Note: the PDK is modified. The flow below ran on IHP SG13G2 with a modified .lib file, in which the cells' delays, pin capacitances and power were randomly rescaled. The results are therefore not those of the original IHP SG13G2. The other PDK files (.lef, .gds, wire RC) are unchanged.

<file path="config.mk">
export PLATFORM = ihp-sg13g2
export DESIGN_NAME = uart_tx_axis
export DESIGN_NICKNAME = d
export VERILOG_FILES = /design/src/rtl/uart_pkg.sv /design/src/rtl/uart_bit_timer.sv /design/src/rtl/uart_tx_axis.sv
export SDC_FILE = /design/constraint.sdc
export NUM_CORES = 1
export LEC_CHECK = 0
export BUFFER_PORTS_ARGS = -buffer_cell sg13g2_buf_2
export CAP_MARGIN = 20
export CORE_ASPECT_RATIO = 1.5
export CORE_MARGIN = 24
export CORE_UTILIZATION = 35
export DETAILED_ROUTE_END_ITERATION = 16
export GPL_ROUTABILITY_DRIVEN = 0
export GPL_TIMING_DRIVEN = 0
export HOLD_SLACK_MARGIN = 0.08
export LIB_FILES = /design/modified/sg13g2_stdcell_typ_1p20V_25C.lib
export PLACE_DENSITY = 0.51
export SYNTH_ARGS = -nofsm -noshare
export SYNTH_HDL_FRONTEND = slang
export SYNTH_SLANG_ARGS = --single-unit
</file>
<file path="constraint.sdc">
create_clock -name clk -period 1.5 [get_ports clk]
set_clock_uncertainty 0.05 [all_clocks]
set_input_delay 0.225 -clock clk [delete_from_list [all_inputs] [get_ports clk]]
set_output_delay 0.225 -clock clk [all_outputs]
set_load 0.02 [all_outputs]
</file>
<file path="src/rtl/uart_pkg.sv">
// Shared definitions for the UART datapath (transmitter now, receiver later).
package uart_pkg;

  typedef enum logic [2:0] {
    ST_IDLE   = 3'd0,
    ST_START  = 3'd1,
    ST_DATA   = 3'd2,
    ST_PARITY = 3'd3,
    ST_STOP   = 3'd4,
    ST_GAP    = 3'd5
  } uart_tx_state_t;

  localparam int PAR_NONE = 0;
  localparam int PAR_EVEN = 1;
  localparam int PAR_ODD  = 2;

endpackage

</file>
<file path="src/rtl/uart_bit_timer.sv">
// Bit-period timer: counts CLKS_PER_BIT clocks while enabled and flags the last
// cycle of each bit period with a one-cycle bit_done.
module uart_bit_timer #(
  parameter int CLKS_PER_BIT = 16
) (
  input  logic clk,
  input  logic rst,
  input  logic en,
  input  logic clear,
  output logic bit_done
);

  localparam int CW = (CLKS_PER_BIT > 1) ? $clog2(CLKS_PER_BIT) : 1;
  localparam logic [CW-1:0] CNT_LAST = CW'(CLKS_PER_BIT - 1);
  localparam logic [CW-1:0] CNT_ZERO = CW'(0);
  localparam logic [CW-1:0] CNT_ONE  = CW'(1);

  logic [CW-1:0] cnt_q;
  logic [CW-1:0] cnt_d;

  // Next count: clear wins, idle holds at zero, wrap at terminal count.
  always_comb begin
    cnt_d = cnt_q;
    if (clear) begin
      cnt_d = CNT_ZERO;
    end else if (!en) begin
      cnt_d = CNT_ZERO;
    end else if (cnt_q == CNT_LAST) begin
      cnt_d = CNT_ZERO;
    end else begin
      cnt_d = cnt_q + CNT_ONE;
    end
  end

  // Count register.
  always_ff @(posedge clk) begin
    if (rst) begin
      cnt_q <= CNT_ZERO;
    end else begin
      cnt_q <= cnt_d;
    end
  end

  assign bit_done = en && (cnt_q == CNT_LAST);

endmodule

</file>
<file path="src/rtl/uart_tx_axis.sv">
// AXI-Stream byte sink driving an asynchronous UART frame on tx, with an
// optional idle gap after bytes marked with s_tlast.
module uart_tx_axis
  import uart_pkg::*;
#(
  parameter int DATA_WIDTH   = 8,
  parameter int CLKS_PER_BIT = 16,
  parameter int PARITY       = 0,
  parameter int STOP_BITS    = 1,
  parameter int GAP_BITS     = 0
) (
  input  logic                  clk,
  input  logic                  rst,
  input  logic [DATA_WIDTH-1:0] s_tdata,
  input  logic                  s_tvalid,
  output logic                  s_tready,
  input  logic                  s_tlast,
  output logic                  tx,
  output logic                  busy
);

  if (!(PARITY == PAR_NONE || PARITY == PAR_EVEN || PARITY == PAR_ODD) ||
      !(STOP_BITS == 1 || STOP_BITS == 2) || (CLKS_PER_BIT < 2)) begin : g_param_check
    $error("uart_tx_axis: illegal PARITY, STOP_BITS or CLKS_PER_BIT");
  end

  localparam int MAX_SG = (STOP_BITS > GAP_BITS) ? STOP_BITS : GAP_BITS;
  localparam int MAXB   = (DATA_WIDTH > MAX_SG) ? DATA_WIDTH : MAX_SG;
  localparam int BW     = $clog2(MAXB + 1);

  localparam logic [BW-1:0] BIT_ZERO      = BW'(0);
  localparam logic [BW-1:0] BIT_ONE       = BW'(1);
  localparam logic [BW-1:0] DATA_LAST     = BW'(DATA_WIDTH - 1);
  localparam logic [BW-1:0] STOP_LAST     = BW'(STOP_BITS - 1);
  localparam logic [BW-1:0] GAP_LAST      = BW'(GAP_BITS - 1);

  function automatic logic calc_parity(input logic [DATA_WIDTH-1:0] d);
    logic p;
    p = ^d;
    if (PARITY == PAR_ODD) begin
      p = ~p;
    end else begin
      p = p;
    end
    return p;
  endfunction

  uart_tx_state_t        state_q, state_d;
  logic [BW-1:0]         bit_cnt_q, bit_cnt_d;
  logic [DATA_WIDTH-1:0] shift_q, shift_d;
  logic                  par_q, par_d;
  logic                  last_q, last_d;
  logic                  tx_q, tx_d;
  logic                  tready_q;
  logic                  busy_q;
  logic                  bit_done;

  uart_bit_timer #(
    .CLKS_PER_BIT(CLKS_PER_BIT)
  ) u_bit_timer (
    .clk     (clk),
    .rst     (rst),
    .en      (state_q != ST_IDLE),
    .clear   (state_d != state_q),
    .bit_done(bit_done)
  );

  // Next-state logic, byte capture and bit sequencing.
  always_comb begin
    state_d   = state_q;
    bit_cnt_d = bit_cnt_q;
    shift_d   = shift_q;
    par_d     = par_q;
    last_d    = last_q;
    case (state_q)
      ST_IDLE: begin
        if (s_tvalid && tready_q) begin
          shift_d = s_tdata;
          par_d   = calc_parity(s_tdata);
          last_d  = s_tlast;
          state_d = ST_START;
        end else begin
          state_d = ST_IDLE;
        end
      end
      ST_START: begin
        if (bit_done) begin
          state_d = ST_DATA;
        end else begin
          state_d = ST_START;
        end
      end
      ST_DATA: begin
        if (!bit_done) begin
          state_d = ST_DATA;
        end else if (bit_cnt_q == DATA_LAST) begin
          state_d = (PARITY != PAR_NONE) ? ST_PARITY : ST_STOP;
        end else begin
          bit_cnt_d = bit_cnt_q + BIT_ONE;
          shift_d   = shift_q >> 1;
        end
      end
      ST_PARITY: begin
        if (bit_done) begin
          state_d = ST_STOP;
        end else begin
          state_d = ST_PARITY;
        end
      end
      ST_STOP: begin
        if (!bit_done) begin
          state_d = ST_STOP;
        end else if (bit_cnt_q == STOP_LAST) begin
          state_d = (last_q && (GAP_BITS > 0)) ? ST_GAP : ST_IDLE;
        end else begin
          bit_cnt_d = bit_cnt_q + BIT_ONE;
        end
      end
      ST_GAP: begin
        if (!bit_done) begin
          state_d = ST_GAP;
        end else if (bit_cnt_q == GAP_LAST) begin
          state_d = ST_IDLE;
        end else begin
          bit_cnt_d = bit_cnt_q + BIT_ONE;
        end
      end
      default: begin
        state_d = ST_IDLE;
      end
    endcase
    if (state_d != state_q) begin
      bit_cnt_d = BIT_ZERO;
    end else begin
      bit_cnt_d = bit_cnt_d;
    end
  end

  // Line level decoded from the next state so tx registers in step with the FSM.
  always_comb begin
    tx_d = 1'b1;
    case (state_d)
      ST_START:  tx_d = 1'b0;
      ST_DATA:   tx_d = shift_d[0];
      ST_PARITY: tx_d = par_d;
      default:   tx_d = 1'b1;
    endcase
  end

  // State and output registers.
  always_ff @(posedge clk) begin
    if (rst) begin
      state_q   <= ST_IDLE;
      bit_cnt_q <= BIT_ZERO;
      shift_q   <= {DATA_WIDTH{1'b0}};
      par_q     <= 1'b0;
      last_q    <= 1'b0;
      tx_q      <= 1'b1;
      tready_q  <= 1'b0;
      busy_q    <= 1'b0;
    end else begin
      state_q   <= state_d;
      bit_cnt_q <= bit_cnt_d;
      shift_q   <= shift_d;
      par_q     <= par_d;
      last_q    <= last_d;
      tx_q      <= tx_d;
      tready_q  <= (state_d == ST_IDLE);
      busy_q    <= (state_d != ST_IDLE);
    end
  end

  assign s_tready = tready_q;
  assign tx       = tx_q;
  assign busy     = busy_q;

endmodule

</file>
<file path="ihp-sg13g2_excerpts/config.mk">
# Some lines of ihp-sg13g2/config.mk
# The design's config.mk overrides what is set with ?=.
export DONT_USE_CELLS += \
sg13g2_lgcp_1 \
sg13g2_sighold \
sg13g2_slgcp_1 \
sg13g2_dfrbp_2
export IO_PLACER_V ?= Metal2
export IO_PLACER_H ?= Metal3
export MIN_ROUTING_LAYER    ?= Metal2
export MAX_ROUTING_LAYER    ?= Metal5
</file>
<file path="ihp-sg13g2_excerpts/tech.lef">
# Some lines of ihp-sg13g2/lef/sg13g2_tech.lef
LAYER Metal2
  TYPE ROUTING ;
  DIRECTION VERTICAL ;
  PITCH 0.48 ;
  WIDTH 0.20 ;
END Metal2
LAYER Metal3
  TYPE ROUTING ;
  DIRECTION HORIZONTAL ;
  PITCH 0.42 ;
  WIDTH 0.20 ;
END Metal3
LAYER Metal4
  TYPE ROUTING ;
  DIRECTION VERTICAL ;
  PITCH 0.48 ;
  WIDTH 0.20 ;
END Metal4
LAYER Metal5
  TYPE ROUTING ;
  DIRECTION HORIZONTAL ;
  PITCH 0.42 ;
  WIDTH 0.20 ;
END Metal5
# Some lines of ihp-sg13g2/lef/sg13g2_stdcell.lef
SITE CoreSite
  CLASS CORE ;
  SIZE 0.48 BY 3.78 ;
END CoreSite
</file>
<file path="ihp-sg13g2_excerpts/setRC.tcl">
# Some lines of ihp-sg13g2/setRC.tcl
# kohm/um and pF/um, for estimates until the routed wires are extracted.
set_layer_rc -layer Metal2 -resistance 2.53519E-03 -capacitance 1.69121E-04
set_layer_rc -layer Metal3 -resistance 1.54329E-03 -capacitance 1.82832E-04
set_layer_rc -layer Metal4 -resistance 6.31424E-04 -capacitance 1.66454E-04
set_layer_rc -layer Metal5 -resistance 6.84051E-04 -capacitance 8.57431E-05
set_wire_rc -signal -resistance 2.07259E-03 -capacitance 1.73072E-04
set_wire_rc -clock -resistance 2.48603E-03 -capacitance 1.44812E-04
</file>
<file path="ihp-sg13g2_excerpts/modified/cells.lib">
/* modified .lib (not the original values) */
/* An excerpt, not the whole library; the values are the modified ones that the flow read. Cells:
   for some kinds of gate, the type with the most total area after synthesis of run 1. It also
   covers part of the worst setup path after layout of run 1. Some of that path's arcs have their
   delay table, with only the index points near the path's slews and loads. Of an arc's conditions,
   only those that set its delay on the path are kept. The other tables are samples, cut to their
   first index points. Other cells, attributes and tables are omitted. */
/* /design/modified/sg13g2_stdcell_typ_1p20V_25C.lib (modified) */
library (sg13g2_stdcell_typ_1p20V_25C) {
  delay_model : table_lookup;
  capacitive_load_unit (1,pf);
  leakage_power_unit : "1pW";
  time_unit : "1ns";
  voltage_unit : "1V";
  input_threshold_pct_fall : 50;
  input_threshold_pct_rise : 50;
  nom_voltage : 1.2;
  output_threshold_pct_fall : 50;
  output_threshold_pct_rise : 50;
  slew_lower_threshold_pct_fall : 20;
  slew_lower_threshold_pct_rise : 20;
  slew_upper_threshold_pct_fall : 80;
  slew_upper_threshold_pct_rise : 80;
  power_lut_template (POWER_7x7ds1) {
    variable_1 : input_transition_time;
    variable_2 : total_output_net_capacitance;
  }
  lu_table_template (TIMING_DELAY_7x7ds1) {
    variable_1 : input_net_transition;
    variable_2 : total_output_net_capacitance;
  }
  power_lut_template (passive_POWER_7x1ds1) {
    variable_1 : input_transition_time;
  }
  cell (sg13g2_a21o_1) {
    area : 12.7008;
    pin (X) {
      direction : "output";
      function : "((A1*A2)+B1)";
      timing () {
        related_pin : "B1";
        timing_sense : positive_unate;
        timing_type : combinational;
        when : "(A1 * !A2)";
        cell_rise (TIMING_DELAY_7x7ds1) {
          index_1 ("0.0186, 0.0966, 0.174");
          index_2 ("0.001, 0.0234");
          values ( \
            "0.0624148, 0.140635", \
            "0.102599, 0.18266", \
            "0.127676, 0.210491" \
          );
        }
      }
    }
    pin (A1) {
      direction : "input";
      capacitance : 0.00250017;
    }
    pin (A2) {
      direction : "input";
      capacitance : 0.00258275;
    }
    pin (B1) {
      direction : "input";
      capacitance : 0.0024211;
    }
  }
  cell (sg13g2_a21oi_1) {
    area : 9.072;
    cell_leakage_power : 113.332;
    pin (Y) {
      direction : "output";
      function : "!((A1*A2)+B1)";
      internal_power () {
        related_pin : "B1";
        rise_power (POWER_7x7ds1) {
          index_1 ("0.0186, 0.0966, 0.174");
          index_2 ("0.001, 0.0234, 0.039");
          values ( \
            "0.00178587, 0.00214219, 0.00210932", \
            "0.00173854, 0.00194401, 0.00198226", \
            "0.00186117, 0.00188305, 0.00193043" \
          );
        }
      }
    }
    pin (A1) {
      direction : "input";
      capacitance : 0.00277281;
    }
    pin (A2) {
      direction : "input";
      capacitance : 0.00280553;
    }
    pin (B1) {
      direction : "input";
      capacitance : 0.00264803;
    }
  }
  cell (sg13g2_and2_1) {
    area : 9.072;
    cell_leakage_power : 143.114;
    pin (X) {
      direction : "output";
      function : "(A*B)";
      timing () {
        related_pin : "A";
        timing_sense : positive_unate;
        timing_type : combinational;
        cell_rise (TIMING_DELAY_7x7ds1) {
          index_1 ("0.0186, 0.0966, 0.174");
          index_2 ("0.001, 0.0234");
          values ( \
            "0.0716013, 0.145889", \
            "0.106366, 0.181705", \
            "0.12918, 0.205411" \
          );
        }
      }
    }
    pin (A) {
      direction : "input";
      capacitance : 0.0019832;
    }
    pin (B) {
      direction : "input";
      capacitance : 0.00197817;
    }
  }
  cell (sg13g2_buf_1) {
    area : 7.2576;
    pin (X) {
      direction : "output";
      function : "A";
      timing () {
        related_pin : "A";
        timing_sense : positive_unate;
        timing_type : combinational;
        cell_rise (TIMING_DELAY_7x7ds1) {
          index_1 ("0.0186, 0.0966, 0.174");
          index_2 ("0.0234, 0.039");
          values ( \
            "0.0876394, 0.120757", \
            "0.113413, 0.146585", \
            "0.129792, 0.162901" \
          );
        }
        cell_fall (TIMING_DELAY_7x7ds1) {
          index_1 ("0.0186, 0.0966");
          index_2 ("0.0234, 0.039");
          values ( \
            "0.0819972, 0.108508", \
            "0.108023, 0.134585" \
          );
        }
      }
    }
    pin (A) {
      direction : "input";
      capacitance : 0.00169754;
    }
  }
  cell (sg13g2_buf_16) {
    area : 45.36;
    cell_leakage_power : 1108.31;
    pin (X) {
      direction : "output";
      function : "A";
    }
    pin (A) {
      direction : "input";
      capacitance : 0.0127874;
    }
  }
  cell (sg13g2_buf_4) {
    area : 14.5152;
    pin (X) {
      direction : "output";
      function : "A";
      timing () {
        related_pin : "A";
        timing_sense : positive_unate;
        timing_type : combinational;
        cell_fall (TIMING_DELAY_7x7ds1) {
          index_1 ("0.0186, 0.0966");
          index_2 ("0.001, 0.0936");
          values ( \
            "0.0474579, 0.096251", \
            "0.0758823, 0.125442" \
          );
        }
      }
    }
    pin (A) {
      direction : "input";
      capacitance : 0.00277661;
    }
  }
  cell (sg13g2_dfrbpq_1) {
    area : 48.9888;
    cell_leakage_power : 316.52;
    pin (Q) {
      direction : "output";
      function : "IQ";
      timing () {
        related_pin : "CLK";
        timing_sense : non_unate;
        timing_type : rising_edge;
        cell_fall (TIMING_DELAY_7x7ds1) {
          index_1 ("0.0186, 0.0966, 0.174");
          index_2 ("0.001, 0.0234");
          values ( \
            "0.121885, 0.165203", \
            "0.151596, 0.195014", \
            "0.17157, 0.214965" \
          );
        }
      }
    }
    pin (CLK) {
      direction : "input";
      capacitance : 0.00216035;
      internal_power () {
        rise_power (passive_POWER_7x1ds1) {
          index_1 ("0.0186, 0.0966, 0.174");
          values ( \
            "0.0117096, 0.0113001, 0.0113281" \
          );
        }
      }
    }
    pin (D) {
      direction : "input";
      capacitance : 0.0011073;
    }
    pin (RESET_B) {
      direction : "input";
      capacitance : 0.00396759;
    }
    ff (IQ,IQN) {
      clear : "RESET_B'";
      clocked_on : "CLK";
      next_state : "D";
    }
  }
  cell (sg13g2_inv_1) {
    area : 5.4432;
    cell_leakage_power : 40.9521;
    pin (Y) {
      direction : "output";
      function : "!(A)";
      timing () {
        related_pin : "A";
        timing_sense : negative_unate;
        timing_type : combinational;
        cell_rise (TIMING_DELAY_7x7ds1) {
          index_1 ("0.0186, 0.0966");
          index_2 ("0.001, 0.0234");
          values ( \
            "0.0248833, 0.102725", \
            "0.0481984, 0.154129" \
          );
        }
      }
    }
    pin (A) {
      direction : "input";
      capacitance : 0.00246601;
    }
  }
  cell (sg13g2_mux2_1) {
    area : 18.144;
    cell_leakage_power : 263.583;
    pin (X) {
      direction : "output";
      function : "(!S*A0)+(S*A1)";
      timing () {
        related_pin : "A0";
        timing_sense : positive_unate;
        timing_type : combinational;
        cell_rise (TIMING_DELAY_7x7ds1) {
          index_1 ("0.0186, 0.0966, 0.174");
          index_2 ("0.001, 0.0234, 0.039");
          values ( \
            "0.110423, 0.209128, 0.27117", \
            "0.16006, 0.25923, 0.321407", \
            "0.193837, 0.294255, 0.356633" \
          );
        }
      }
    }
    pin (A0) {
      direction : "input";
      capacitance : 0.00236347;
    }
    pin (A1) {
      direction : "input";
      capacitance : 0.00245192;
    }
    pin (S) {
      direction : "input";
      capacitance : 0.00429276;
    }
  }
  cell (sg13g2_nand2_1) {
    area : 7.2576;
    cell_leakage_power : 104.807;
    pin (Y) {
      direction : "output";
      function : "!(A*B)";
    }
    pin (A) {
      direction : "input";
      capacitance : 0.00256848;
    }
    pin (B) {
      direction : "input";
      capacitance : 0.00265053;
    }
  }
  cell (sg13g2_nand3_1) {
    area : 9.072;
    pin (Y) {
      direction : "output";
      function : "!(A*B*C)";
      timing () {
        related_pin : "A";
        timing_sense : negative_unate;
        timing_type : combinational;
        cell_fall (TIMING_DELAY_7x7ds1) {
          index_1 ("0.0186, 0.0966");
          index_2 ("0.0234, 0.039, 0.0648");
          values ( \
            "0.194662, 0.29517, 0.461066", \
            "0.234447, 0.335528, 0.501819" \
          );
        }
      }
    }
    pin (A) {
      direction : "input";
      capacitance : 0.002563;
    }
    pin (B) {
      direction : "input";
      capacitance : 0.00267845;
    }
    pin (C) {
      direction : "input";
      capacitance : 0.00265146;
    }
  }
  cell (sg13g2_nor2_1) {
    area : 7.2576;
    cell_leakage_power : 50.5833;
    pin (Y) {
      direction : "output";
      function : "!(A+B)";
    }
    pin (A) {
      direction : "input";
      capacitance : 0.00288865;
    }
    pin (B) {
      direction : "input";
      capacitance : 0.00277311;
    }
  }
  cell (sg13g2_nor3_2) {
    area : 16.3296;
    pin (Y) {
      direction : "output";
      function : "!(A+B+C)";
      timing () {
        related_pin : "B";
        timing_sense : negative_unate;
        timing_type : combinational;
        cell_rise (TIMING_DELAY_7x7ds1) {
          index_1 ("0.0186, 0.0966");
          index_2 ("0.001, 0.0468");
          values ( \
            "0.0692263, 0.288253", \
            "0.0954907, 0.319382" \
          );
        }
      }
    }
    pin (A) {
      direction : "input";
      capacitance : 0.00547171;
    }
    pin (B) {
      direction : "input";
      capacitance : 0.00546421;
    }
    pin (C) {
      direction : "input";
      capacitance : 0.00529326;
    }
  }
  cell (sg13g2_o21ai_1) {
    area : 9.072;
    cell_leakage_power : 111.443;
    pin (Y) {
      direction : "output";
      function : "!((A1+A2)*B1)";
      timing () {
        related_pin : "A1";
        timing_sense : negative_unate;
        timing_type : combinational;
        cell_rise (TIMING_DELAY_7x7ds1) {
          index_1 ("0.0186, 0.0966");
          index_2 ("0.001, 0.0234");
          values ( \
            "0.082215, 0.275061", \
            "0.117278, 0.314919" \
          );
        }
      }
    }
    pin (A1) {
      direction : "input";
      capacitance : 0.0028321;
    }
    pin (A2) {
      direction : "input";
      capacitance : 0.0028061;
    }
    pin (B1) {
      direction : "input";
      capacitance : 0.00269609;
    }
  }
  cell (sg13g2_tiehi) {
    area : 7.2576;
    cell_leakage_power : 45.8722;
    pin (L_HI) {
      direction : "output";
      function : "1";
    }
  }
  cell (sg13g2_xnor2_1) {
    area : 14.5152;
    cell_leakage_power : 118.808;
    pin (Y) {
      direction : "output";
      function : "!(A^B)";
      timing () {
        related_pin : "A";
        timing_sense : non_unate;
        timing_type : combinational;
        cell_rise (TIMING_DELAY_7x7ds1) {
          index_1 ("0.0186, 0.0966");
          index_2 ("0.001, 0.0234, 0.039");
          values ( \
            "0.0484125, 0.165909, 0.245949", \
            "0.0729246, 0.194539, 0.274902" \
          );
        }
      }
      internal_power () {
        related_pin : "B";
        rise_power (POWER_7x7ds1) {
          index_1 ("0.0186, 0.0966");
          index_2 ("0.001, 0.0234");
          values ( \
            "0.00755693, 0.00752552", \
            "0.0072366, 0.00738636" \
          );
        }
      }
    }
    pin (A) {
      direction : "input";
      capacitance : 0.00528448;
    }
    pin (B) {
      direction : "input";
      capacitance : 0.00478301;
    }
  }
}
</file>
# results with the modified .lib
; After elaboration in Yosys (flattened, before gate mapping)
; Cells that the tools add are included.
[classes]
add_sub_neg = 2
n_eq_ne = 19
n_mux = 24
bitwise = 1
reduce_logical = 14
[op_table]
columns = operator, n
row1 = 4-bit 2-to-1 mux, 6
row2 = 8-bit 2-to-1 mux, 3
row3 = 3-bit 2-to-1 mux, 7
row4 = 3-bit case mux with 6 select lines, 1
row5 = 8-bit case mux with 2 select lines, 1
row6 = "2-bit != test, second input constant", 7
row7 = "3-bit by 2-bit == test with 1-bit output, second input constant", 4
row8 = 4-bit case mux with 3 select lines, 1
row9 = 3-bit nonzero test, 3
row10 = "4-bit by 1-bit adder with 4-bit output, second input constant", 2
row11 = "4-bit == test, second input constant", 2
row12 = 8-bit XOR reduction, 1
row13 = 7-bit AND reduction, 1
row14 = "3-bit by 1-bit == test with 1-bit output, second input constant", 2
row15 = "3-bit == test, second input constant", 2
row16 = 3-bit zero test, 2
row17 = "4-bit by 3-bit == test with 1-bit output, second input constant", 1
row18 = 4-bit zero test, 1
row19 = 4-bit AND reduction, 1
row20 = 4-bit OR reduction, 1
row21 = 1-bit 2-to-1 mux, 3
row22 = 3-bit != test, 1
row23 = 1-bit case mux with 3 select lines, 1
row24 = 1-bit logical AND, 2
row25 = 4 further kinds, 4
[word_totals]
regBits = 23
input_bits = 12

; Longest topological paths before layout
; Gate-level depths: netlist of run 1.
[depth]
ltp_word = 6
ltp_mapped = 8
depth_no_buf = 5

; By module
; Synthesis of run 1 repeated with hierarchy kept, for this count alone.
[hier_totals]
cells_unflattened = 167
hier_area_um2 = 2715.9
[by_module_without_submodules]
columns = module, n_inst, cells_per_inst, area_each_um2, seq_area_each_um2
row1 = uart_tx_axis, 1, 149, 2391.1, 930.8
row2 = uart_bit_timer, 1, 18, 324.8, 196.0

; Worst setup path after synthesis of run 1
; No wires, ideal clock.
[synth_path]
path_kind = register to register
startpoint = register bit_cnt_q[0]
endpoint = register bit_cnt_q[0]
arrival_ns = 1.023
required_ns = 1.356
slack_ns = 0.334
stages_incl_launch_ff = 7
n_path_buf = 1
synth_period_minus_slack_ns = 1.166
path_cell_list = dfrbpq_1 -> buf_16 -> and4_1 -> mux2_1 -> a21o_2 -> a221oi_1 -> and2_1
[synth_via]
elab_chain_cells = 6
elab_cells_between_ends = 24
cone_classes = add/sub: 1 / eq/ne: 6 / mux: 14 / reduce/logical: 3
[synth_lines]
columns = element, line_no
row1 = start: declaration, uart_tx_axis.sv:49  ; logic [BW-1:0] bit_cnt_q, bit_cnt_d;
row2 = start signal: assignment, uart_tx_axis.sv:163  ; bit_cnt_q <= bit_cnt_d;
row3 = "4-bit == test, or another cell as far along", uart_tx_axis.sv:122  ; end else if (bit_cnt_q == GAP_LAST) begin
row4 = "3-bit 2-to-1 mux, on equally long branches", "uart_tx_axis.sv:122, uart_tx_axis.sv:96, uart_tx_axis.sv:113"
row5 = "3-bit 2-to-1 mux, on equally long branches", "uart_tx_axis.sv:120, uart_tx_axis.sv:94, uart_tx_axis.sv:111"
row6 = 3-bit case mux with 6 select lines, uart_tx_axis.sv:75  ; case (state_q)
row7 = 3-bit != test, uart_tx_axis.sv:132  ; if (state_d != state_q) begin
row8 = 2-bit OR reduction (no source line), -
; Several ways; a longest one is shown, not always the timed one. The select of a mux whose other input is x is not followed.
; A chain may end at the register's enable or synchronous reset.

; Worst setup path after layout of run 1
[layout_path]
startpoint = register state_q[1]
endpoint = register bit_cnt_q[2]
[layout_via]
elab_chain_cells = 6
elab_cells_between_ends = 28
cone_classes = eq/ne: 12 / mux: 10 / reduce/logical: 6
[layout_lines]
columns = element, line_no
row1 = start: declaration, uart_tx_axis.sv:48  ; uart_tx_state_t state_q, state_d;
row2 = start signal: assignment, uart_tx_axis.sv:162  ; state_q <= state_d;
row3 = 3-bit nonzero test, uart_tx_axis.sv:63  ; .en (state_q != ST_IDLE),
row4 = 1-bit logical AND, uart_bit_timer.sv:44  ; assign bit_done = en && (cnt_q == CNT_LAST);
row5 = "3-bit 2-to-1 mux, or another cell as far along", uart_tx_axis.sv:120  ; if (!bit_done) begin
row6 = 3-bit case mux with 6 select lines, uart_tx_axis.sv:75
row7 = 3-bit != test, uart_tx_axis.sv:132
row8 = 2-bit OR reduction (no source line), -
; Several ways; a longest one is shown, not always the timed one.

; The excerpt's cells in the synthesized netlist of run 1
[synth_cell_usage]
columns = cell_type, n, total_area_um2
row1 = dfrbpq_1, 23, 1126.7
row2 = a21oi_1, 13, 117.9
row3 = xnor2_1, 8, 116.1
row4 = a21o_1, 8, 101.6
row5 = nand2_1, 13, 94.3
row6 = and2_1, 9, 81.6
row7 = nand3_1, 9, 81.6
row8 = nor2_1, 11, 79.8
row9 = buf_16, 1, 45.4
row10 = buf_1, 6, 43.5
row11 = buf_4, 2, 29.0
row12 = inv_1, 4, 21.8
row13 = mux2_1, 1, 18.1
row14 = o21ai_1, 2, 18.1
row15 = nor3_2, 1, 16.3
row16 = tiehi, 1, 7.3
row17 = other types (14), 37, 447.9
row18 = total, 149, 2447.4

; Worst setup path after layout of run 1, arc by arc
; Extracted parasitics: loads include the wires, and delays are computed at the effective capacitance, not at the whole load.
[layout_launch]
path_kind = register to register
launch_clk_at_ns = 0.1352
[layout_path_arcs]
columns = cell_type, arc, edges, input_wire_delay_ns, input_transition_ns, fanout, load_pF, cell_delay_ns
row1 = dfrbpq_1, CLK -> Q, rise -> fall, 0.0000, 0.0314, 1, 0.0035, 0.1316
row2 = buf_4, A -> X, fall -> fall, 0.0000, 0.0167, 2, 0.0054, 0.0491
row3 = buf_1, A -> X, fall -> fall, 0.0000, 0.0148, 8, 0.0350, 0.0999
row4 = nor3_2, B -> Y, fall -> rise, 0.0003, 0.0863, 2, 0.0069, 0.1208
row5 = buf_1, A -> X, rise -> rise, 0.0001, 0.0948, 6, 0.0266, 0.1193
row6 = nand3_1, A -> Y, rise -> fall, 0.0001, 0.0870, 6, 0.0306, 0.2758
row7 = nand2b_1, B -> Y, fall -> rise, 0.0003, 0.2885, 3, 0.0117, 0.1524
row8 = a21o_1, B1 -> X, rise -> rise, 0.0001, 0.1167, 3, 0.0178, 0.1693
row9 = a221oi_1, C1 -> Y, rise -> fall, 0.0004, 0.1004, 1, 0.0026, 0.0661
[layout_capture]
arrival_ns = 1.3210
required_ns = 1.4776
slack_ns = 0.1566

# results with the modified .lib
==> reports/qor.csv, run 1 <==
stage;metric;value;unit
critical_path;critical path fanouts, max;8;
yosys;area fraction of the dominant cell type after synthesis;0.460;
global_route;grt ovf;0;
yosys;Synth area leader;dfrbpq_1;
global_route;initial antenna violation count;0;
yosys;synth warn;1;
floorplan;IO Count;15;
floorplan;# Taps;0;
yosys;top cells by count, synth;dfrbpq_1 (23), a21oi_1 (13), nand2_1 (13), nor2_1 (11);
yosys;mux cell area share after synthesis;0.00741;
place;number of cells after detailed placement;189;
power_and_ir_drop;leakage power;0.193;uW
power_and_ir_drop;VDD IR-drop max;0.00287;V
timing;max-fanout violation count;0;
yosys;Cell Area, Synth;2450;um^2
detailed_routing;DR WL/cell;21.6;um
final_layout;Layout area overhead;19.6;%
yosys;Compound-Gate Fraction of Synth Area;0.183;
clock_tree;CTS clk-pin slew, worst paths;0.03;ns
yosys;post-synthesis xor/xnor area fraction;0.0652;
detailed_routing;Metal4 routed WL;152;um
yosys;Synth Flop Type;dfrbpq_1;
detailed_routing;via count;1222;
floorplan;die extent in y;150;um
global_route;largest net degree at the start of global routing;9;
place;IO buf count;13;
clock_tree;worst skew pair latency;0.14;ns
floorplan;Core ar.;6700;um^2
critical_path;Critical Setup Path Class;flop to flop;
final_layout;Antenna diodes;0;
timing;Worst Tran Pin Value;0.288;ns
final_layout;Non-Filler Instances;206;
floorplan;DIE AREA;17500;um^2
timing;final hold vios;0;
detailed_routing;DRC errors left;0;
timing;final setup vio count;0;
floorplan;die width;116;um
detailed_routing;post-DR vias/cell;5.93;
timing;RSZ-0062 raised after global routing;false;
timing;Slew headroom;0.885;
floorplan;# rows;26;
clock_tree;CTS buffer count;5;
critical_path;crit path capture type;flop;
yosys;synth unique cells;30;
final_layout;Nets;219;
floorplan;Initial Utilization;0.365;
yosys;post-synthesis sequential area ratio;0.460;
hold_path;Hold Path Class;primary input to flop;
critical_path;CP arrival;1.32;ns
timing;Fin Setup TNS;0;ns
critical_path;Crit path required time;1.48;ns
timing;Peak Freq;744;MHz
final_layout;fraction of layout cells with a size suffix above 1;0.141;
timing;fin crit period;1.34;ns
yosys;Seq cells post-synth;23;
timing;Slew Viols, Final;0;
yosys;top cells by area, synth;dfrbpq_1 (46%), a21oi_1 (4.8%), a221oi_1 (4.7%);
run_status;status;completed;
clock_tree;CTS root buffer;buf_4;
timing;Final Cycle Share;0.896;
global_route;first-pass GRT wire length;7140;um
power_and_ir_drop;Power per Cell Area;441;nW/um^2
yosys;cell count after synthesis;149;
global_route;Tot GR Track Use;0.0368;
detailed_routing;Final ANT Viol Nets;0;
global_route;vias in the first global route;1189;
place;hpwl dp;3380;um
clock_tree;H-Tree Depth;2;
detailed_routing;first drt pass iteration count;4;
detailed_routing;WL Metal3;1630;um
yosys;largest family of logic cells by synthesized area;simple AND/OR/NAND/NOR gates;
clock_tree;CTS sink cnt;23;
detailed_routing;Initial DRC Count;60;
yosys;Avg Synthesized Cell Area;16.4;um^2
yosys;simple-gate area share of the yosys netlist;0.216;
detailed_routing;final WL;4440;um
critical_path;critical path launch point type;flop;
power_and_ir_drop;Design Power;1290;uW
detailed_routing;wl on Metal2;2660;um
run;MaxCap Viol Count;0;
clock_tree;deepest clock path buffer count;2;
clock_tree;TritonCTS clock tree;done;
yosys;top-count cell post-synth;dfrbpq_1;
[what timing repair did]
item                                    in CTS  in global routing
hold buffers                                 0                  0
endpoints found under the setup margin       6                  1
hold endpoints to repair                     0                  0
pin swaps                                    2                  2
gates resized for setup                      0                  2
setup buffers                                2                  9
[where the power goes]
part	switching, uW	internal [uW]	total, uW
registers	6.49	909	916
logic	61.3	52.4	114
clock network	118	144	262
total	186	1110	1290
[stage by stage]
| step | instance area [um^2] | utilization | worst slack [ns] | hold slack (ns) |
|---|---|---|---|---|
| 2_1_floorplan | 2610 | - | 0.334 | 0.187 |
| 3_3_place_gp | 2730 | 0.407 | 0.109 | 0.203 |
| 3_5_place_dp | 2760 | 0.412 | -0.0389 | 0.209 |
| 4_1_cts | 2860 | 0.426 | 0.0952 | 0.160 |
| 5_1_grt | 2930 | 0.437 | 0.00300 | 0.164 |
| 6_report | 2930 | 0.437 | 0.157 | 0.168 |
[placed cells by master (no fill, tap or decap), drive strengths merged, types with 3 or more instances in the layout]
master / n
a21o: 9
xnor2: 8
buf: 45
a221oi: 8
a21oi: 14
nand2: 13
inv: 5
xor2: 3
nand2b: 4
nor3: 3
dfrbpq: 23
a22oi: 6
tiehi: 23
nand3: 9
and2: 9
nor2: 11
[worst paths after layout]
| check | start | endpoint | slack [ns] | cells past startpoint |
|---|---|---|---|---|
| setup / recovery | state_q[1]$_SDFF_PP0_ | bit_cnt_q[2]$_SDFFE_PP0P_ | 0.16 | 8 |
| hold reg to reg | shift_q[4]$_SDFFE_PP0P_ | shift_q[4]$_SDFFE_PP0P_ | 0.22 | 2 |
| setup reg to reg | state_q[1]$_SDFF_PP0_ | bit_cnt_q[2]$_SDFFE_PP0P_ | 0.16 | 8 |
| hold / removal | rst | shift_q[3]$_SDFFE_PP0P_ | 0.17 | 2 |
[flip-flops by register name (all words and copies together) (netlist names)]
signal,cells
u_bit_timer.cnt_q,4
busy,1
state_q,3
bit_cnt_q,4
par_q,1
shift_q,8
s_tready,1
tx,1
[critical path, cell delays in order (launching register included)]
cell and delay (ns):
dfrbpq_1 0.13, buf_4 0.05, buf_1 0.10, nor3_2 0.12, buf_1 0.12, nand3_1 0.28
nand2b_1 0.15, a21o_1 0.17, a221oi_1 0.07
[cell type report]
cell class	instances	area [um^2]
flip-flops and latches	23	1130
inverters	4	21.8
multi-input cells	110	1160
repair buffers	29	238
tie cells	23	167
fillers	432	3770
clock buffers	5	72.6
plain buffers	11	136
clock inverters	1	5.44
[layer usage]
layer,vias up,part of all wire,global-route usage
Metal1,639,-,-
Metal2,546,0.60,0.106
Metal3,37,0.37,0.0494
Metal4,0,0.034,0
Metal5,-,0,0
[cells by family after synthesis]
logic type | Yosys count
AO/OA/AOI/OAI | 39
XOR/XNOR | 11
buffers and inverters | 15
flip-flops | 23
multiplexers | 1
other | 1
AND/OR/NAND/NOR | 59
No activity file was read; power rests on OpenSTA's default activity.
==> run 2, diff against run 1 <==
--- a/config.mk
+++ b/config.mk
@@ -5,6 +5,7 @@
 export SDC_FILE = /design/constraint.sdc
 export NUM_CORES = 1
 export LEC_CHECK = 0
+export ABC_AREA = 1
 export BUFFER_PORTS_ARGS = -buffer_cell sg13g2_buf_2
 export CAP_MARGIN = 20
 export CORE_ASPECT_RATIO = 1.5
# results with the modified .lib
==> run 2 against run 1 <==
Net effect: first-iteration DRC count up 10%; combinational power rose by 75%; synthesized cell count rose by 6.7%; hold slack got worse by 0.020 ns; maximum frequency up 7.8%; critical path depth did not move; core utilization about the same; largest power group unchanged; count of clock-buffer cells in the layout unchanged; final area decreased by 5.8%; register-to-register slack improved by 0.097 ns; die area is 2.4% lower; flip-flop and latch count unchanged.
==> reports/qor.csv, run 2 <==
stage;metric;value;unit;change
global_route;initial antenna violation count;0;;unchanged
critical_path;crit path capture type;flop;;
clock_tree;TritonCTS clock tree;done;;
detailed_routing;final WL;4100;um;-7.6%
power_and_ir_drop;Clock Power Share;0.180;;-0.023
yosys;synth warn;1;;unchanged
yosys;Synth Flop Type;dfrbpq_1;;
detailed_routing;Initial DRC Count;66;;+10%
power_and_ir_drop;Psw;247;uW;+33%
detailed_routing;Final ANT Viol Nets;0;;unchanged
critical_path;CP max stage delay;0.19;ns;-0.09 ns
final_layout;Top Registers;shift_q (8), bit_cnt_q (4), u_bit_timer.cnt_q (4);;
run_status;status;completed;;
timing;Final Cycle Share;0.831;;-0.0645
critical_path;slowest stage cell on the critical path;dfrbpq_1;;
yosys;post-synthesis sequential area ratio;0.478;;+0.0177
critical_path;Cell Chain, Critical Path;nand3_1, nor2_1, nor2b_1, nand2_1, inv_2, nor2_2, nand2_1, a21oi_1;;
detailed_routing;DR WL/cell;19.9;um;-7.6%
power_and_ir_drop;leakage power;0.178;uW;-7.8%
timing;max-fanout violation count;0;;unchanged
final_layout;Nets;219;;unchanged
global_route;grt ovf;0;;unchanged
detailed_routing;post-DR vias/cell;5.31;;-11%
floorplan;IO Count;15;;unchanged
clock_tree;worst skew pair latency;0.14;ns;about the same
detailed_routing;via count;1093;;-11%
critical_path;Worst R2R Start;bit_cnt_q[0]$_SDFFE_PP0P_;;
place;hpwl dp;3350;um;-0.63%
yosys;cell count after synthesis;159;;+6.7%
timing;Peak Freq;802;MHz;+7.8%
clock_tree;CTS buffer count;5;;unchanged
final_layout;multi-input logic area;1140;um^2;-2.0%
detailed_routing;wl on Metal2;2590;um;-2.7%
timing;fin crit period;1.25;ns;-0.0968 ns
timing;RSZ-0062 raised after global routing;false;;
final_layout;Antenna diodes;0;;unchanged
critical_path;critical path fanouts, max;7;;-1
yosys;Cell Area, Synth;2360;um^2;-3.7%
floorplan;die width;115;um;-1.1%
timing;Slew headroom;0.896;;+0.0107
yosys;top-count cell post-synth;nor2_1;;
floorplan;Initial Utilization;0.374;;+0.00843
timing;Slew Viols, Final;0;;unchanged
final_layout;Reg area;1130;um^2;unchanged
yosys;Avg Synthesized Cell Area;14.8;um^2;-9.8%
clock_tree;CTS clk-pin slew, worst paths;0.03;ns;about the same
clock_tree;H-Tree Depth;2;;unchanged
hold_path;critical hold path startpoint;rst;;
critical_path;crit-path leading delay family;simple AND/OR/NAND/NOR gates;;
clock_tree;CTS root buffer;buf_4;;
critical_path;CP most frequent cell;nand2_1;;
detailed_routing;Metal4 routed WL;80;um;-47%
critical_path;Crit path required time;1.48;ns;about the same
power_and_ir_drop;Internal;1190;uW;+7.5%
place;IO buf count;13;;unchanged
yosys;synth unique cells;23;;-23%
final_layout;largest register by flop count;shift_q;;
clock_tree;post_cts resized;0;;unchanged
floorplan;DIE AREA;17100;um^2;-2.4%
global_route;vias in the first global route;1099;;-7.6%
final_layout;commonest non-fill, non-tap cell in the layout;nor2_1;;
critical_path;R2R setup slack;0.25;ns;+0.10 ns
yosys;top cells by count, synth;nor2_1 (29), dfrbpq_1 (23), nand2_1 (20), nand3_1 (11);;
hold_path;Hold Path Class;primary input to flop;;
timing;Worst Tran Pin Value;0.262;ns;-0.0267 ns
timing;final setup vio count;0;;unchanged
clock_tree;Hold Buf Count CTS;0;;unchanged
detailed_routing;WL Metal3;1440;um;-12%
hold_path;hold endpoint;shift_q[4]$_SDFFE_PP0P_;;
global_route;largest net degree at the start of global routing;9;;unchanged
timing;Fin Setup TNS;0;ns;unchanged
global_route;Tot GR Track Use;0.0364;;-0.000453
final_layout;final instance area;2760;um^2;-5.8%
critical_path;CP arrival;1.23;ns;-0.09 ns
yosys;Seq cells post-synth;23;;unchanged
critical_path;Buf/Inv on CP;1;;-2
timing;final hold vios;0;;unchanged
floorplan;die extent in y;149;um;-1.3%
detailed_routing;first drt pass iteration count;4;;unchanged
yosys;area fraction of the dominant cell type after synthesis;0.478;;+0.0177
final_layout;Filler Cell Count;414;;-4.2%
critical_path;Critical Setup Path Class;flop to flop;;
power_and_ir_drop;VDD IR-drop max;0.00431;V;+50%
clock_tree;deepest clock path buffer count;2;;unchanged
clock_tree;CTS sink cnt;23;;unchanged
yosys;Synth area leader;dfrbpq_1;;
critical_path;critical path launch point type;flop;;
floorplan;Core ar.;6310;um^2;-5.9%
critical_path;FF-to-FF End;shift_q[6]$_SDFFE_PP0P_;;
final_layout;fraction of layout cells with a size suffix above 1;0.160;;+0.0194
floorplan;# rows;25;;-3.8%
power_and_ir_drop;Seq pwr share;0.680;;-0.029
power_and_ir_drop;Gate power share;0.140;;+0.052
timing;final worst slack;0.253;ns;+0.0968 ns
critical_path;R2R cell count;8;;unchanged
detailed_routing;DRC errors left;0;;unchanged
yosys;top cells by area, synth;dfrbpq_1 (48%), nor2_1 (8.9%), nand2_1 (6.2%);;
power_and_ir_drop;switch share;0.172;;+0.0280
place;area post-placement;2650;um^2;-4.1%
final_layout;leading cell types in the layout, fill and taps excluded;nor2_1 (29), dfrbpq_1 (23), tiehi (23);;
place;pre-CTS WS;0.0747;ns;+0.114 ns
hold_path;Min-Delay Path Depth;2;;unchanged
floorplan;# Taps;0;;unchanged
final_layout;Layout area overhead;17.0;%;
global_route;first-pass GRT wire length;6740;um;-5.6%
final_layout;max FFs per register;8;;unchanged
power_and_ir_drop;Power per Cell Area;521;nW/um^2;+18%
run;MaxCap Viol Count;0;;unchanged
[run 2: changes by cell type in the layout (fill, tap and decap cells not counted), moves of 4 or more]
cell / before / now
nand2_1: 13 / 20
nor2b_1: 1 / 5
and2_1: 9 / 1
nand2_2: 0 / 5
nor3_1: 2 / 9
buf_1: 20 / 6
a21o_1: 8 / 0
a221oi_1: 8 / 0
inv_1: 5 / 10
nor2_1: 11 / 29
[run 2: stage by stage]
stage / utilization / cells / power (uW) / hold WS, ns
2_1_floorplan: - / 181 / 1110 / 0.163
3_3_place_gp: 0.418 / 194 / 1170 / 0.174
3_5_place_dp: 0.420 / 196 / 1180 / 0.176
4_1_cts: 0.433 / 202 / 1440 / 0.145
5_1_grt: 0.437 / 206 / 1500 / 0.144
6_report: 0.437 / 206 / 1440 / 0.148
[run 2: worst register-to-register path, stage by stage, from the launching register on]
cell and delay [ns]:
dfrbpq_1 0.19, nand3_1 0.16, nor2_1 0.15, nor2b_1 0.08
nand2_1 0.07, inv_2 0.10, nor2_2 0.16, nand2_1 0.09
a21oi_1 0.10
[run 2: final cells by class]
type,count,area share
tie cells,23,0.0605
plain buffers,1,0.00263
flip-flops and latches,23,0.409
clock inverters,1,0.00197
multi-input cells,122,0.412
inverters,12,0.0283
clock buffers,5,0.0263
repair buffers,19,0.0592
[run 2: power groups by stage]
stage                     Sequential [uW]  Combinational (uW)  Clock (uW)
after global routing                  980                 226         296
after global placement                983                 192           0
after detailed placement              985                 195           0
after CTS                             977                 195         271
after floorplan                       993                 119           0
final                                 977                 200         259
[run 2: worst max-delay path by stage]
stage,start,endpoint,slack [ns],cells past startpoint
3_5_place_dp,state_q[2]$_SDFF_PP0_,tx$_SDFF_PP1_,0.07,9
2_1_floorplan,state_q[2]$_SDFF_PP0_,tx$_SDFF_PP1_,0.48,8
3_3_place_gp,state_q[2]$_SDFF_PP0_,tx$_SDFF_PP1_,0.16,8
5_1_grt,bit_cnt_q[0]$_SDFFE_PP0P_,shift_q[6]$_SDFFE_PP0P_,0.08,8
6_report,bit_cnt_q[0]$_SDFFE_PP0P_,shift_q[6]$_SDFFE_PP0P_,0.25,8
4_1_cts,state_q[2]$_SDFF_PP0_,tx$_SDFF_PP1_,0.07,9
[run 2: logic make-up after synthesis]
family,share of synthesized area
other,0.00308
AND/OR/NAND/NOR,0.338
buffers and inverters,0.0362
AO/OA/AOI/OAI,0.0707
flip-flops,0.478
XOR/XNOR,0.0739
[run 2: layer usage]
| layer | up-vias | global-route usage | share of wire |
|---|---|---|---|
| Metal1 | 612 | - | - |
| Metal2 | 469 | 0.105 | 0.63 |
| Metal3 | 12 | 0.0463 | 0.35 |
| Metal4 | 0 | 0.000276 | 0.019 |
| Metal5 | - | 0 | 0 |
[run 2: what timing repair did]
action | in CTS | in global routing
hold endpoints to repair | 0 | 0
setup endpoints to repair | 0 | 2
setup buffers | 0 | 4
